<file path="src/rtl/pipe_trace_mon.sv">
// Execution-trace monitor: packs fetch / store / register-writeback events
// into typed records, buffers them in a multi-write FIFO and streams them out.
module pipe_trace_mon #(
  parameter int unsigned DATA_W    = 32,
  parameter int unsigned REG_W     = 5,
  parameter int unsigned DEPTH     = 16,
  parameter int unsigned MAX_INSTR = 17,
  parameter int unsigned DRAIN_CYC = 4
) (
  input  logic              clk,
  input  logic              reset,
  input  logic              start,
  input  logic              fetch_en,
  input  logic [DATA_W-1:0] fetch_pc,
  input  logic              st_en,
  input  logic [DATA_W-1:0] st_addr,
  input  logic [DATA_W-1:0] st_data,
  input  logic              reg_wr_en,
  input  logic [REG_W-1:0]  reg_wr_num,
  input  logic [DATA_W-1:0] reg_wr_data,
  output logic              rec_valid,
  input  logic              rec_ready,
  output logic [1:0]        rec_kind,
  output logic [DATA_W-1:0] rec_a,
  output logic [DATA_W-1:0] rec_b,
  output logic              busy,
  output logic              done,
  output logic              overflow,
  output logic [15:0]       instr_count,
  output logic [15:0]       drop_count
);

  localparam int unsigned AW  = $clog2(DEPTH);
  localparam int unsigned PW  = AW + 1;
  localparam int unsigned DCW = (DRAIN_CYC < 2) ? 1 : $clog2(DRAIN_CYC + 1);

  localparam logic [1:0] KIND_PC  = 2'd0;
  localparam logic [1:0] KIND_ST  = 2'd1;
  localparam logic [1:0] KIND_REG = 2'd2;

  typedef enum logic [2:0] {
    S_IDLE,
    S_RUN,
    S_DRAIN,
    S_FLUSH,
    S_DONE
  } state_t;

  state_t state_q, state_d;

  logic [PW-1:0]     wr_ptr_q, rd_ptr_q;
  logic [DCW-1:0]    drain_cnt_q;
  logic [1:0]        kind_mem [DEPTH];
  logic [DATA_W-1:0] a_mem    [DEPTH];
  logic [DATA_W-1:0] b_mem    [DEPTH];

  logic [PW-1:0] occ_c;
  logic [PW:0]   free_c;
  logic          wb_c, st_c, pc_c;
  logic [1:0]    n_c, off_st_c, off_pc_c;
  logic          drop_c, pop_c, start_ok_c, fetch_last_c;
  logic [AW-1:0] idx_wb_c, idx_st_c, idx_pc_c, head_c;

  // Occupancy, capture qualification and per-cycle write slot allocation (WB, ST, PC)
  always_comb begin
    occ_c        = wr_ptr_q - rd_ptr_q;
    free_c       = (PW+1)'(DEPTH) - {1'b0, occ_c};
    wb_c         = ((state_q == S_RUN) || (state_q == S_DRAIN)) && reg_wr_en;
    st_c         = ((state_q == S_RUN) || (state_q == S_DRAIN)) && st_en;
    pc_c         = (state_q == S_RUN) && fetch_en;
    n_c          = 2'(wb_c) + 2'(st_c) + 2'(pc_c);
    drop_c       = (PW+1)'(n_c) > free_c;
    off_st_c     = 2'(wb_c);
    off_pc_c     = 2'(wb_c) + 2'(st_c);
    idx_wb_c     = wr_ptr_q[AW-1:0];
    idx_st_c     = wr_ptr_q[AW-1:0] + AW'(off_st_c);
    idx_pc_c     = wr_ptr_q[AW-1:0] + AW'(off_pc_c);
    head_c       = rd_ptr_q[AW-1:0];
    rec_valid    = (occ_c != '0);
    pop_c        = rec_valid && rec_ready;
    start_ok_c   = start && ((state_q == S_IDLE) || (state_q == S_DONE));
    fetch_last_c = pc_c && (MAX_INSTR != 0) &&
                   ((instr_count + 16'd1) == 16'(MAX_INSTR));
  end

  // Show-ahead head of the FIFO; zero when empty
  always_comb begin
    rec_kind = 2'd0;
    rec_a    = '0;
    rec_b    = '0;
    if (rec_valid) begin
      rec_kind = kind_mem[head_c];
      rec_a    = a_mem[head_c];
      rec_b    = b_mem[head_c];
    end
  end

  // Next-state logic
  always_comb begin
    state_d = state_q;
    case (state_q)
      S_IDLE:  if (start_ok_c) state_d = S_RUN;
      S_RUN:   if (fetch_last_c) state_d = S_DRAIN;
      S_DRAIN: if (drain_cnt_q <= DCW'(1)) state_d = S_FLUSH;
      S_FLUSH: if (occ_c == '0) state_d = S_DONE;
      S_DONE:  if (start_ok_c) state_d = S_RUN;
      default: state_d = S_IDLE;
    endcase
  end

  // State register
  always_ff @(posedge clk or negedge reset) begin
    if (!reset) state_q <= S_IDLE;
    else        state_q <= state_d;
  end

  // Status flags follow the state being entered
  always_ff @(posedge clk or negedge reset) begin
    if (!reset) begin
      busy <= 1'b0;
      done <= 1'b0;
    end else begin
      busy <= (state_d == S_RUN) || (state_d == S_DRAIN) || (state_d == S_FLUSH);
      done <= (state_d == S_DONE);
    end
  end

  // Drain countdown: loaded on the final fetch, decremented while draining
  always_ff @(posedge clk or negedge reset) begin
    if (!reset) begin
      drain_cnt_q <= '0;
    end else if (fetch_last_c) begin
      drain_cnt_q <= DCW'(DRAIN_CYC);
    end else if ((state_q == S_DRAIN) && (drain_cnt_q != '0)) begin
      drain_cnt_q <= drain_cnt_q - DCW'(1);
    end
  end

  // FIFO pointers, run counters and overflow bookkeeping
  always_ff @(posedge clk or negedge reset) begin
    if (!reset) begin
      wr_ptr_q    <= '0;
      rd_ptr_q    <= '0;
      instr_count <= '0;
      drop_count  <= '0;
      overflow    <= 1'b0;
    end else if (start_ok_c) begin
      wr_ptr_q    <= '0;
      rd_ptr_q    <= '0;
      instr_count <= '0;
      drop_count  <= '0;
      overflow    <= 1'b0;
    end else begin
      if (pop_c) rd_ptr_q <= rd_ptr_q + PW'(1);
      if (drop_c) begin
        overflow <= 1'b1;
        if (drop_count != 16'hFFFF) drop_count <= drop_count + 16'd1;
      end else begin
        wr_ptr_q <= wr_ptr_q + PW'(n_c);
      end
      // A dropped fetch still counts so run length tracks the program
      if (pc_c) instr_count <= instr_count + 16'd1;
    end
  end

  // Record storage: up to three writes per cycle into consecutive slots
  always_ff @(posedge clk) begin
    if (!drop_c) begin
      if (wb_c) begin
        kind_mem[idx_wb_c] <= KIND_REG;
        a_mem[idx_wb_c]    <= DATA_W'(reg_wr_num);
        b_mem[idx_wb_c]    <= reg_wr_data;
      end
      if (st_c) begin
        kind_mem[idx_st_c] <= KIND_ST;
        a_mem[idx_st_c]    <= st_addr;
        b_mem[idx_st_c]    <= st_data;
      end
      if (pc_c) begin
        kind_mem[idx_pc_c] <= KIND_PC;
        a_mem[idx_pc_c]    <= fetch_pc;
        b_mem[idx_pc_c]    <= '0;
      end
    end
  end

endmodule
</file>
<file path="config.mk">
export PLATFORM = ihp-sg13g2
export DESIGN_NAME = pipe_trace_mon
export DESIGN_NICKNAME = d
export VERILOG_FILES = /design/src/rtl/pipe_trace_mon.sv
export SDC_FILE = /design/constraint.sdc
export NUM_CORES = 2
export LEC_CHECK = 0
export BUFFER_PORTS_ARGS = -buffer_cell sg13g2_buf_4
export CAP_MARGIN = 20
export CORE_ASPECT_RATIO = 2
export CORE_UTILIZATION = 45
export DETAILED_ROUTE_END_ITERATION = 6
export GPL_ROUTABILITY_DRIVEN = 0
export SLEW_MARGIN = 20
export SYNTH_ARGS = -nofsm -noshare
export SYNTH_HDL_FRONTEND = slang
export SYNTH_SLANG_ARGS = --single-unit
</file>
<file path="constraint.sdc">
create_clock -name clk -period 2.9 [get_ports clk]
set_clock_uncertainty 0.1 [all_clocks]
set_input_delay 0.58 -clock clk [delete_from_list [all_inputs] [get_ports clk]]
set_output_delay 0.58 -clock clk [all_outputs]
set_load 0.005 [all_outputs]
</file>
<file path="ihp-sg13g2_excerpts/config.mk">
# Excerpt of ihp-sg13g2/config.mk
# The design's config.mk overrides what is set with ?=.
export DONT_USE_CELLS += \
sg13g2_lgcp_1 \
sg13g2_sighold \
sg13g2_slgcp_1 \
sg13g2_dfrbp_2
export CORE_MARGIN ?= 17.5
export PLACE_DENSITY ?= 0.65
export MIN_ROUTING_LAYER    ?= Metal2
export MAX_ROUTING_LAYER    ?= Metal5
</file>
<file path="ihp-sg13g2_excerpts/tech.lef">
# Excerpt of ihp-sg13g2/lef/sg13g2_tech.lef
LAYER Metal1
  TYPE ROUTING ;
  DIRECTION HORIZONTAL ;
  PITCH 0.42 ;
  WIDTH 0.16 ;
END Metal1
LAYER Metal2
  TYPE ROUTING ;
  DIRECTION VERTICAL ;
  PITCH 0.48 ;
  WIDTH 0.20 ;
END Metal2
LAYER Metal3
  TYPE ROUTING ;
  DIRECTION HORIZONTAL ;
  PITCH 0.42 ;
  WIDTH 0.20 ;
END Metal3
LAYER Metal4
  TYPE ROUTING ;
  DIRECTION VERTICAL ;
  PITCH 0.48 ;
  WIDTH 0.20 ;
END Metal4
LAYER Metal5
  TYPE ROUTING ;
  DIRECTION HORIZONTAL ;
  PITCH 0.42 ;
  WIDTH 0.20 ;
END Metal5
# Excerpt of ihp-sg13g2/lef/sg13g2_stdcell.lef
SITE CoreSite
  CLASS CORE ;
  SIZE 0.48 BY 3.78 ;
END CoreSite
</file>
<file path="ihp-sg13g2_excerpts/setRC.tcl">
# Excerpt of ihp-sg13g2/setRC.tcl
# Resistance in kohm and capacitance in pF, per um of wire. Final timing uses extracted values instead.
set_layer_rc -layer Metal2 -resistance 2.53519E-03 -capacitance 1.69121E-04
set_layer_rc -layer Metal3 -resistance 1.54329E-03 -capacitance 1.82832E-04
set_layer_rc -layer Metal4 -resistance 6.31424E-04 -capacitance 1.66454E-04
set_layer_rc -layer Metal5 -resistance 6.84051E-04 -capacitance 8.57431E-05
set_wire_rc -signal -resistance 2.07259E-03 -capacitance 1.73072E-04
set_wire_rc -clock -resistance 2.48603E-03 -capacitance 1.44812E-04
</file>
<file path="ihp-sg13g2_excerpts/cells.lib">
/* Excerpt of the cell library that the flow read, with its values unchanged. Cells: for some kinds
   of gate, the type with the most total area after synthesis. It also covers part of the worst
   setup path after layout. Delay tables are given for some arcs of that path, cut to the rows and
   columns near its slews and loads. Of an arc's conditions, only those that set its delay on the
   path are kept. Everything else is left out. */
/* ihp-sg13g2/lib/sg13g2_stdcell_typ_1p20V_25C.lib */
library (sg13g2_stdcell_typ_1p20V_25C) {
  delay_model : table_lookup;
  capacitive_load_unit (1,pf);
  leakage_power_unit : "1pW";
  time_unit : "1ns";
  voltage_unit : "1V";
  nom_temperature : 25;
  nom_voltage : 1.2;
  operating_conditions (sg13g2_stdcell_typ_1p20V_25C) {
    process : 1;
    temperature : 25;
    voltage : 1.2;
  }
  lu_table_template (TIMING_DELAY_7x7ds1) {
    variable_1 : input_net_transition;
    variable_2 : total_output_net_capacitance;
  }
  cell (sg13g2_a221oi_1) {
    area : 14.5152;
    pin (Y) {
      direction : "output";
      function : "!((A1*A2)+(B1*B2)+C1)";
      timing () {
        related_pin : "A2";
        timing_sense : negative_unate;
        timing_type : combinational;
        when : "(A1 * B1 * !B2 * !C1)";
        cell_rise (TIMING_DELAY_7x7ds1) {
          index_1 ("0.0186, 0.0966");
          index_2 ("0.001, 0.0234, 0.039");
          values ( \
            "0.118621, 0.318279, 0.455509", \
            "0.148888, 0.349803, 0.48724" \
          );
        }
      }
    }
    pin (A1) {
      direction : "input";
      capacitance : 0.00296655;
    }
    pin (A2) {
      direction : "input";
      capacitance : 0.00300247;
    }
    pin (B1) {
      direction : "input";
      capacitance : 0.00292453;
    }
    pin (B2) {
      direction : "input";
      capacitance : 0.00302059;
    }
    pin (C1) {
      direction : "input";
      capacitance : 0.0028559;
    }
  }
  cell (sg13g2_a22oi_1) {
    area : 10.8486;
    cell_leakage_power : 138.865;
    pin (Y) {
      direction : "output";
      function : "!((A1*A2)+(B1*B2))";
    }
    pin (A1) {
      direction : "input";
      capacitance : 0.00310361;
    }
    pin (A2) {
      direction : "input";
      capacitance : 0.00309569;
    }
    pin (B1) {
      direction : "input";
      capacitance : 0.00303787;
    }
    pin (B2) {
      direction : "input";
      capacitance : 0.00301539;
    }
  }
  cell (sg13g2_buf_8) {
    area : 23.5872;
    cell_leakage_power : 692.69;
    pin (X) {
      direction : "output";
      function : "A";
      timing () {
        related_pin : "A";
        timing_sense : positive_unate;
        timing_type : combinational;
        cell_fall (TIMING_DELAY_7x7ds1) {
          index_1 ("0.0966, 0.174");
          index_2 ("0.001, 0.1872");
          values ( \
            "0.100198, 0.166951", \
            "0.124937, 0.193854" \
          );
        }
      }
    }
    pin (A) {
      direction : "input";
      capacitance : 0.00856578;
    }
  }
  cell (sg13g2_dfrbpq_1) {
    area : 48.9888;
    cell_leakage_power : 510.516;
    pin (Q) {
      direction : "output";
      function : "IQ";
      timing () {
        related_pin : "CLK";
        timing_sense : non_unate;
        timing_type : rising_edge;
        cell_rise (TIMING_DELAY_7x7ds1) {
          index_1 ("0.0186, 0.0966");
          index_2 ("0.001, 0.0234, 0.039, 0.0648");
          values ( \
            "0.156312, 0.221556, 0.264872, 0.336742", \
            "0.193883, 0.259702, 0.303134, 0.374646" \
          );
        }
      }
    }
    pin (CLK) {
      direction : "input";
      capacitance : 0.00276968;
    }
    pin (D) {
      direction : "input";
      capacitance : 0.00141962;
    }
    pin (RESET_B) {
      direction : "input";
      capacitance : 0.00508666;
    }
    ff (IQ,IQN) {
      clear : "RESET_B'";
      clocked_on : "CLK";
      next_state : "D";
    }
  }
  cell (sg13g2_mux2_1) {
    area : 18.144;
    pin (X) {
      direction : "output";
      function : "(!S*A0)+(S*A1)";
      timing () {
        related_pin : "S";
        timing_sense : negative_unate;
        timing_type : combinational;
        when : "(A0 * !A1)";
        cell_rise (TIMING_DELAY_7x7ds1) {
          index_1 ("0.0186, 0.0966, 0.174");
          index_2 ("0.001, 0.0234");
          values ( \
            "0.115562, 0.184804", \
            "0.148863, 0.218209", \
            "0.169573, 0.238893" \
          );
        }
      }
    }
    pin (A0) {
      direction : "input";
      capacitance : 0.00278055;
    }
    pin (A1) {
      direction : "input";
      capacitance : 0.00288461;
    }
    pin (S) {
      direction : "input";
      capacitance : 0.00505031;
    }
  }
  cell (sg13g2_mux4_1) {
    area : 38.1024;
    cell_leakage_power : 464.975;
    pin (X) {
      direction : "output";
      function : "(A0*(!S0*!S1))+(A1*(S0*!S1))+(A2*(!S0*S1))+(A3*(S0*S1))";
    }
    pin (A0) {
      direction : "input";
      capacitance : 0.0027824;
    }
    pin (A1) {
      direction : "input";
      capacitance : 0.00275974;
    }
    pin (A2) {
      direction : "input";
      capacitance : 0.00278105;
    }
    pin (A3) {
      direction : "input";
      capacitance : 0.00284281;
    }
    pin (S0) {
      direction : "input";
      capacitance : 0.00824878;
    }
    pin (S1) {
      direction : "input";
      capacitance : 0.00501805;
    }
  }
  cell (sg13g2_nand2b_1) {
    area : 9.072;
    pin (Y) {
      direction : "output";
      function : "!(!A_N*B)";
      timing () {
        related_pin : "B";
        timing_sense : negative_unate;
        timing_type : combinational;
        cell_fall (TIMING_DELAY_7x7ds1) {
          index_1 ("0.0966, 0.174, 0.3294");
          index_2 ("0.001, 0.0234");
          values ( \
            "0.0611691, 0.167966", \
            "0.0754259, 0.198831", \
            "0.0940075, 0.24977" \
          );
        }
      }
    }
    pin (A_N) {
      direction : "input";
      capacitance : 0.00224218;
    }
    pin (B) {
      direction : "input";
      capacitance : 0.00302537;
    }
  }
  cell (sg13g2_o21ai_1) {
    area : 9.072;
    cell_leakage_power : 126.64;
    pin (Y) {
      direction : "output";
      function : "!((A1+A2)*B1)";
      timing () {
        related_pin : "A2";
        timing_sense : negative_unate;
        timing_type : combinational;
        cell_rise (TIMING_DELAY_7x7ds1) {
          index_1 ("0.0966, 0.174");
          index_2 ("0.001, 0.0234");
          values ( \
            "0.0878974, 0.251992", \
            "0.108542, 0.286795" \
          );
        }
      }
    }
    pin (A1) {
      direction : "input";
      capacitance : 0.00337155;
    }
    pin (A2) {
      direction : "input";
      capacitance : 0.0033406;
    }
    pin (B1) {
      direction : "input";
      capacitance : 0.00320963;
    }
  }
}
</file>
# [Yosys cells after proc, flatten, opt, wreduce, memory -nomap -nowiden]
# Memory sizes are Yosys's and may differ from the RTL's.
# Index checks and enable logic that the tools add are counted.
[word_totals] register_bits=51 mem_bits_rw=1056 input_bits=140 memories=3
[memory_table] name="a_mem" words=16 width=32 read_ports=1 rd_clocked_by_memory_dff=0 wr=3 line_no="54" source="logic [DATA_W-1:0] a_mem [DEPTH];"
[memory_table] name="b_mem" words=16 width=32 read_ports=1 rd_clocked_by_memory_dff=0 wr=3 line_no="55" source="logic [DATA_W-1:0] b_mem [DEPTH];"
[memory_table] name="kind_mem" words=16 width=2 read_ports=1 rd_clocked_by_memory_dff=0 wr=3 line_no="53" source="logic [1:0] kind_mem [DEPTH];"
[op_classes] add_sub_neg=11 n_lt_le_gt_ge=2 eq_ne=11 n_mux=30 reduce_logical=22
[ops] op="2-to-1 mux 16 bit" n=5
[ops] op="2-to-1 mux 32 bit" n=2
[ops] op="adder 16 x 1 -> 16 bit, second input constant" n=2
[ops] op="2-to-1 mux 5 bit" n=4
[ops] op="2-to-1 mux 3 bit" n=6
[ops] op="equality test 16 x 5 -> 1 bit, second input constant" n=1
[ops] op="!= test 16 bit, second input constant" n=1
[ops] op="equality test 3 x 2 -> 1 bit, second input constant" n=4
[ops] op="case mux 3 bit (4 select lines)" n=1
[ops] op="2-to-1 mux 1 bit" n=11
[ops] op="nonzero test 2 bit" n=5
[ops] op="logical AND 1 bit" n=7
[ops] op="equality test 3 x 1 -> 1 bit, second input constant" n=2
[ops] op="equality test 3 bit, second input constant" n=2
[ops] op="greater-than comparator 2 x 6 -> 1 bit" n=1
[ops] op="subtractor 5 x 5 -> 6 bit, first input constant" n=1
[ops] op="adder 5 x 1 -> 5 bit, second input constant" n=1
[ops] op="adder 5 x 2 -> 5 bit" n=1
[ops] op="logical NOT 5 bit" n=1
[ops] op="nonzero test 5 bit" n=1
[ops] op="subtractor 5 bit" n=1
[ops] op="adder 4 x 1 -> 4 bit" n=1
[ops] op="adder 4 x 2 -> 4 bit" n=1
[ops] op="logical OR 1 bit" n=4
[ops] op="other kinds (10)" n=10

# [Longest topological paths before layout]
[logic_depth] depth_word=8 ltp_mapped=17

# [Worst setup path before layout]
# OpenSTA, ideal clock, no wires.
[synth_path] kind="input -> register" start="input reg_wr_en" end="memory a_mem[10][12]" t_arrival_ps=2023 path_slack_ps=651 stages=14 path_buffers=6 path_cell_list="buf_8 xnor2_1 nor4_2 nor3_2 or2_1 a221oi_1 buf_8 buf_16 nand3b_1 buf_8 nand3_1 buf_8 buf_16 o21ai_1"
[synth_rtl] item="start, declared" line_no="18" source="input logic reg_wr_en,"
[synth_rtl] item="end, declared" line_no="54"

# [Use of the excerpt's cells after synthesis]
[synth_cell_usage] cell_type="dfrbpq_1" n=1106 total_area_um2=54181.6
[synth_cell_usage] cell_type="mux4_1" n=315 total_area_um2=12002.3
[synth_cell_usage] cell_type="a22oi_1" n=603 total_area_um2=6541.7
[synth_cell_usage] cell_type="a221oi_1" n=364 total_area_um2=5283.5
[synth_cell_usage] cell_type="o21ai_1" n=558 total_area_um2=5062.2
[synth_cell_usage] cell_type="buf_8" n=174 total_area_um2=4104.2
[synth_cell_usage] cell_type="mux2_1" n=31 total_area_um2=562.5
[synth_cell_usage] cell_type="nand2b_1" n=24 total_area_um2=217.7
[synth_cell_usage] cell_type="types not in the excerpt (33)" n=3244 total_area_um2=28841.7
[synth_cell_usage] cell_type="total" n=6419 total_area_um2=116797.4

# [Cell delays on the worst setup path of the routed design]
# With extracted wires. A load is pins plus wire; the timer also models wire resistance, so a delay can differ from the table's value at that load.
[layout_path_start] kind="register -> register" launch_clock_arrival_ns=0.3901
[layout_arcs] cell_type="dfrbpq_1" arc="CLK->Q" edges="rise->rise" wire_delay_in_ns=0.0000 in_slew_ns=0.0244 fanout=6 load_pF=0.0356 arc_delay_ns=0.2579
[layout_arcs] cell_type="nand2b_1" arc="B->Y" edges="rise->fall" wire_delay_in_ns=0.0008 in_slew_ns=0.1497 fanout=5 load_pF=0.0221 arc_delay_ns=0.1824
[layout_arcs] cell_type="o21ai_1" arc="A2->Y" edges="fall->rise" wire_delay_in_ns=0.0002 in_slew_ns=0.1524 fanout=2 load_pF=0.0132 arc_delay_ns=0.1980
[layout_arcs] cell_type="a21oi_2" arc="A2->Y" edges="rise->fall" wire_delay_in_ns=0.0001 in_slew_ns=0.1726 fanout=2 load_pF=0.0134 arc_delay_ns=0.1190
[layout_arcs] cell_type="mux2_1" arc="S->X" edges="fall->rise" wire_delay_in_ns=0.0003 in_slew_ns=0.0721 fanout=1 load_pF=0.0047 arc_delay_ns=0.1498
[layout_arcs] cell_type="a221oi_1" arc="B1->Y" edges="rise->fall" wire_delay_in_ns=0.0001 in_slew_ns=0.0384 fanout=2 load_pF=0.0160 arc_delay_ns=0.1187
[layout_arcs] cell_type="buf_8" arc="A->X" edges="fall->fall" wire_delay_in_ns=0.0003 in_slew_ns=0.1413 fanout=7 load_pF=0.0416 arc_delay_ns=0.1289
[layout_arcs] cell_type="buf_1" arc="A->X" edges="fall->fall" wire_delay_in_ns=0.0016 in_slew_ns=0.0344 fanout=4 load_pF=0.0185 arc_delay_ns=0.1027
[layout_arcs] cell_type="buf_2" arc="A->X" edges="fall->fall" wire_delay_in_ns=0.0001 in_slew_ns=0.0656 fanout=7 load_pF=0.0304 arc_delay_ns=0.1225
[layout_arcs] cell_type="buf_1" arc="A->X" edges="fall->fall" wire_delay_in_ns=0.0005 in_slew_ns=0.0591 fanout=8 load_pF=0.0312 arc_delay_ns=0.1430
[layout_arcs] cell_type="nand3b_1" arc="A_N->Y" edges="fall->fall" wire_delay_in_ns=0.0003 in_slew_ns=0.1025 fanout=5 load_pF=0.0599 arc_delay_ns=0.4653
[layout_arcs] cell_type="buf_2" arc="A->X" edges="fall->fall" wire_delay_in_ns=0.0008 in_slew_ns=0.5074 fanout=7 load_pF=0.0513 arc_delay_ns=0.2596
[layout_arcs] cell_type="a221oi_1" arc="A2->Y" edges="fall->rise" wire_delay_in_ns=0.0019 in_slew_ns=0.0961 fanout=1 load_pF=0.0038 arc_delay_ns=0.1735
[layout_arcs] cell_type="a221oi_1" arc="C1->Y" edges="rise->fall" wire_delay_in_ns=0.0000 in_slew_ns=0.1272 fanout=1 load_pF=0.0048 arc_delay_ns=0.0693
[layout_capture] t_arrival_ns=2.8878 t_required_ns=3.0380 path_slack_ns=0.1503

==> results by group <==
Floorplanning
  • Tapcell Cnt: 0
  • Core outline area: 259000 µm²
  • Starting Density: 0.452
  • Chip width: 395 µm
  • Ports placed on the boundary: 242
  • Die footprint: 299000 µm²
  • Row cnt: 190
  • Chip Height: 756 µm

Synthesis
  • Top_reg_cell synth: dfrbpq_1
  • Gate count after technology mapping: 6419
  • Share of the yosys chip area belonging to registers: 0.464
  • Post-synth design cell area: 117000 µm²
  • Number of synthesis warnings: 1
  • Register bit total from synthesis: 1106
  • Distinct cell type count of the synthesized netlist: 41
  • Top-area cell type share of the netlist area: 0.464
  • Area leader, netlist: dfrbpq_1
  • Dominant cells by area after synthesis: dfrbpq_1, mux4_1, a22oi_1, a221oi_1, o21ai_1
  • Average cell area after synthesis: 18.2 µm²

STA
  • Hold slack: 182 ps
  • Worst slew slack as a fraction of its limit: 0.626
  • Setup repair after global routing missed its margin: yes
  • Highest attainable clock frequency: 0.364 GHz
  • Clock period minus final worst setup slack: 2750 ps
  • Pins over their fanout limit: 0
  • Ratio of final minimum period to clock period: 0.948
  • Measured slew at the worst slew-check pin: 938 ps
  • Number of endpoints failing setup at the final stage: 0
  • Min setup slack post-route: 150 ps
  • Final hold violation count: 0
  • Max-slew violation total from the final report: 0

Setup path
  • Critical path launch point type: register
  • Maximum fanout along the worst path: 8
  • Arrival time at the worst endpoint: 2890 ps
  • Type of the worst setup path: register to register
  • Critical Path RT: 3040 ps
  • Source of the critical timing path: wr_ptr_q[0]$_DFFE_PN0P_
  • Endpoint class of the critical path: register
  • Source of the worst register-to-register timing path: wr_ptr_q[0]$_DFFE_PN0P_

Global routing
  • Total global-route track usage: 0.167
  • Pin count of the biggest net entering global routing: 9
  • Number of global-route vias before repair: 57700
  • Wire length of the first global-routing pass: 542 mm
  • Antenna violations before repair: 1
  • Total congestion overflow after global routing: 0

Final layout
  • ANT cells: 0
  • Signed area change from the synthesized netlist to the final layout: 17.6%
  • Final core utilization: 0.531
  • Most frequent cells in the layout: dfrbpq_1, tiehi, buf_1
  • Post-layout net count: 8373
  • Ratio of cells with drive above 1 in the final layout: 0.119
  • Number of inserted filler cells in the final layout: 14200
  • Most common library cell in the layout ignoring fill and taps: dfrbpq_1

Pwr
  • Overall power of the completed layout: 0.0755 W
  • Leak pwr: 8470 nW
  • Total power density per cell area: 549 nW/µm²
  • Largest voltage drop on the vdd net: 21900 µV

Clocking
  • Root Driver: buf_16
  • # H-tree levels: 5
  • Num CTS Buffers: 180
  • Number of sinks handled by clock tree synthesis: 1106
  • Source-to-sink clock delay at the later pin of the worst-skew pair: 390 ps
  • Clock tree from TritonCTS: done
  • Clock Pin Slew Worst Setup and Hold Paths: 20 ps
  • Number of buffers on the longest clock path: 4

Flow run
  • Count of maximum capacitance violations: 0

Detailed routing
  • Total routed wirelength: 399 mm
  • First-pass iteration count of the detailed router: 5
  • Detail-routed via count per cell: 7.63
  • Drt wl/cell: 48.3 µm
  • Overall via count from detail_route: 63000
  • Initial drt markers: 7592
  • Residual DRC count: 0
  • Antenna violation net count after detailed routing: 0

Min path
  • Hold Startpoint: a_mem[4][24]$_DFFE_PP_
  • Hold crit path type: register to register

Placed design
  • Worst setup slack after placement: -296 ps
  • Quantity of I/O buffers inserted on ports: 241
  • HPWL after detailed placement: 319 mm

Run status
  • Status: completed
==> synth_stat cells (14+ instances only) <==
| cell type | n |
|---|---|
| a21o_1 | 49 |
| a21oi_1 | 341 |
| a221oi_1 | 364 |
| a22oi_1 | 603 |
| and2_1 | 110 |
| buf_1 | 394 |
| buf_16 | 16 |
| buf_2 | 182 |
| buf_4 | 214 |
| buf_8 | 174 |
| dfrbpq_1 | 1106 |
| inv_1 | 339 |
| mux2_1 | 31 |
| mux4_1 | 315 |
| nand2_1 | 491 |
| nand2b_1 | 24 |
| nand3_1 | 396 |
| nand3b_1 | 31 |
| nand4_1 | 19 |
| nor2_1 | 265 |
| nor2b_1 | 84 |
| nor3_1 | 100 |
| nor3_2 | 18 |
| nor4_1 | 14 |
| o21ai_1 | 558 |
| or2_1 | 57 |
| or3_1 | 44 |
| xnor2_1 | 18 |
==> layer usage <==
layer   global-route usage  up-vias  wire, µm
Metal5            0.000299        -      1110
Metal3               0.205     5440    139000
Metal2               0.421    30200    185000
Metal4              0.0672      159     74100
Metal1                   -    27200         -
==> where the power goes <==
part | switching (W) | internal, W
Sequential | 0.00277 | 0.0301
Combinational | 0.0145 | 0.0128
Clock | 0.00520 | 0.0101
==> timing repair <==
action | CTS | global route
gates resized for setup | 71 | 41
setup buffers | 2 | 15
hold buffers | 0 | 0
endpoints found under the setup margin | 125 | 178
pin swaps | 1 | 5
==> registers in the layout, indices dropped and copies added (netlist names) <==
signal / count
a_mem: 512
b_mem: 512
busy: 1
done: 1
drain_cnt_q: 3
drop_count: 16
instr_count: 16
kind_mem: 32
overflow: 1
rd_ptr_q: 5
state_q: 2
wr_ptr_q: 5
==> cells by family after synthesis <==
logic type,after synthesis,synth area share
xor gates and xnor gates,26,0.00323
muxes,346,0.108
DFF,1106,0.464
AOI/OAI and AO/OA,1918,0.177
and+or+nand+nor,1699,0.126
buffers and inverters,1323,0.123
other,1,0.0000621
==> worst paths after layout <==
check	cells past startpoint	slack [ps]	to
setup / recovery	13	150	b_mem[0][10]$_SDFFE_PP0P_
hold / removal	2	180	a_mem[4][24]$_DFFE_PP_
setup reg to reg	13	150	b_mem[0][10]$_SDFFE_PP0P_
hold reg to reg	2	180	a_mem[4][24]$_DFFE_PP_
max in group asynchronous	4	1810	drop_count[8]$_DFFE_PN0P_
min in group asynchronous	1	280	instr_count[5]$_DFFE_PN0P_
==> worst max-delay path: stages (launching register included) <==
cell      delay [ps]
dfrbpq_1         260
nand2b_1         180
o21ai_1          200
a21oi_2          120
mux2_1           150
a221oi_1         120
buf_8            130
buf_1            100
buf_2            120
buf_1            140
nand3b_1         470
buf_2            260
a221oi_1         170
a221oi_1          70
==> metrics by stage <==
step | instances | TNS (ps) | cell area [µm²]
after floorplan | 7474 | 0 | 124000
after global placement | 8034 | -14480 | 128000
after detailed placement | 8034 | -19560 | 128000
after CTS | 8238 | 0 | 137000
after global routing | 8253 | -38.1 | 137000
final | 8253 | 0 | 137000
==> area by class of cell <==
class | count | area [µm²] | share of cell area
clock buffers | 202 | 9160 | 0.0667
inverters | 343 | 1880 | 0.0137
multi-input cells | 3989 | 48400 | 0.352
flip-flops and latches | 1106 | 54200 | 0.394
tie cells | 1056 | 7660 | 0.0558
repair buffers | 1557 | 16100 | 0.117
Note: power is estimated with default switching activity, not from simulation.
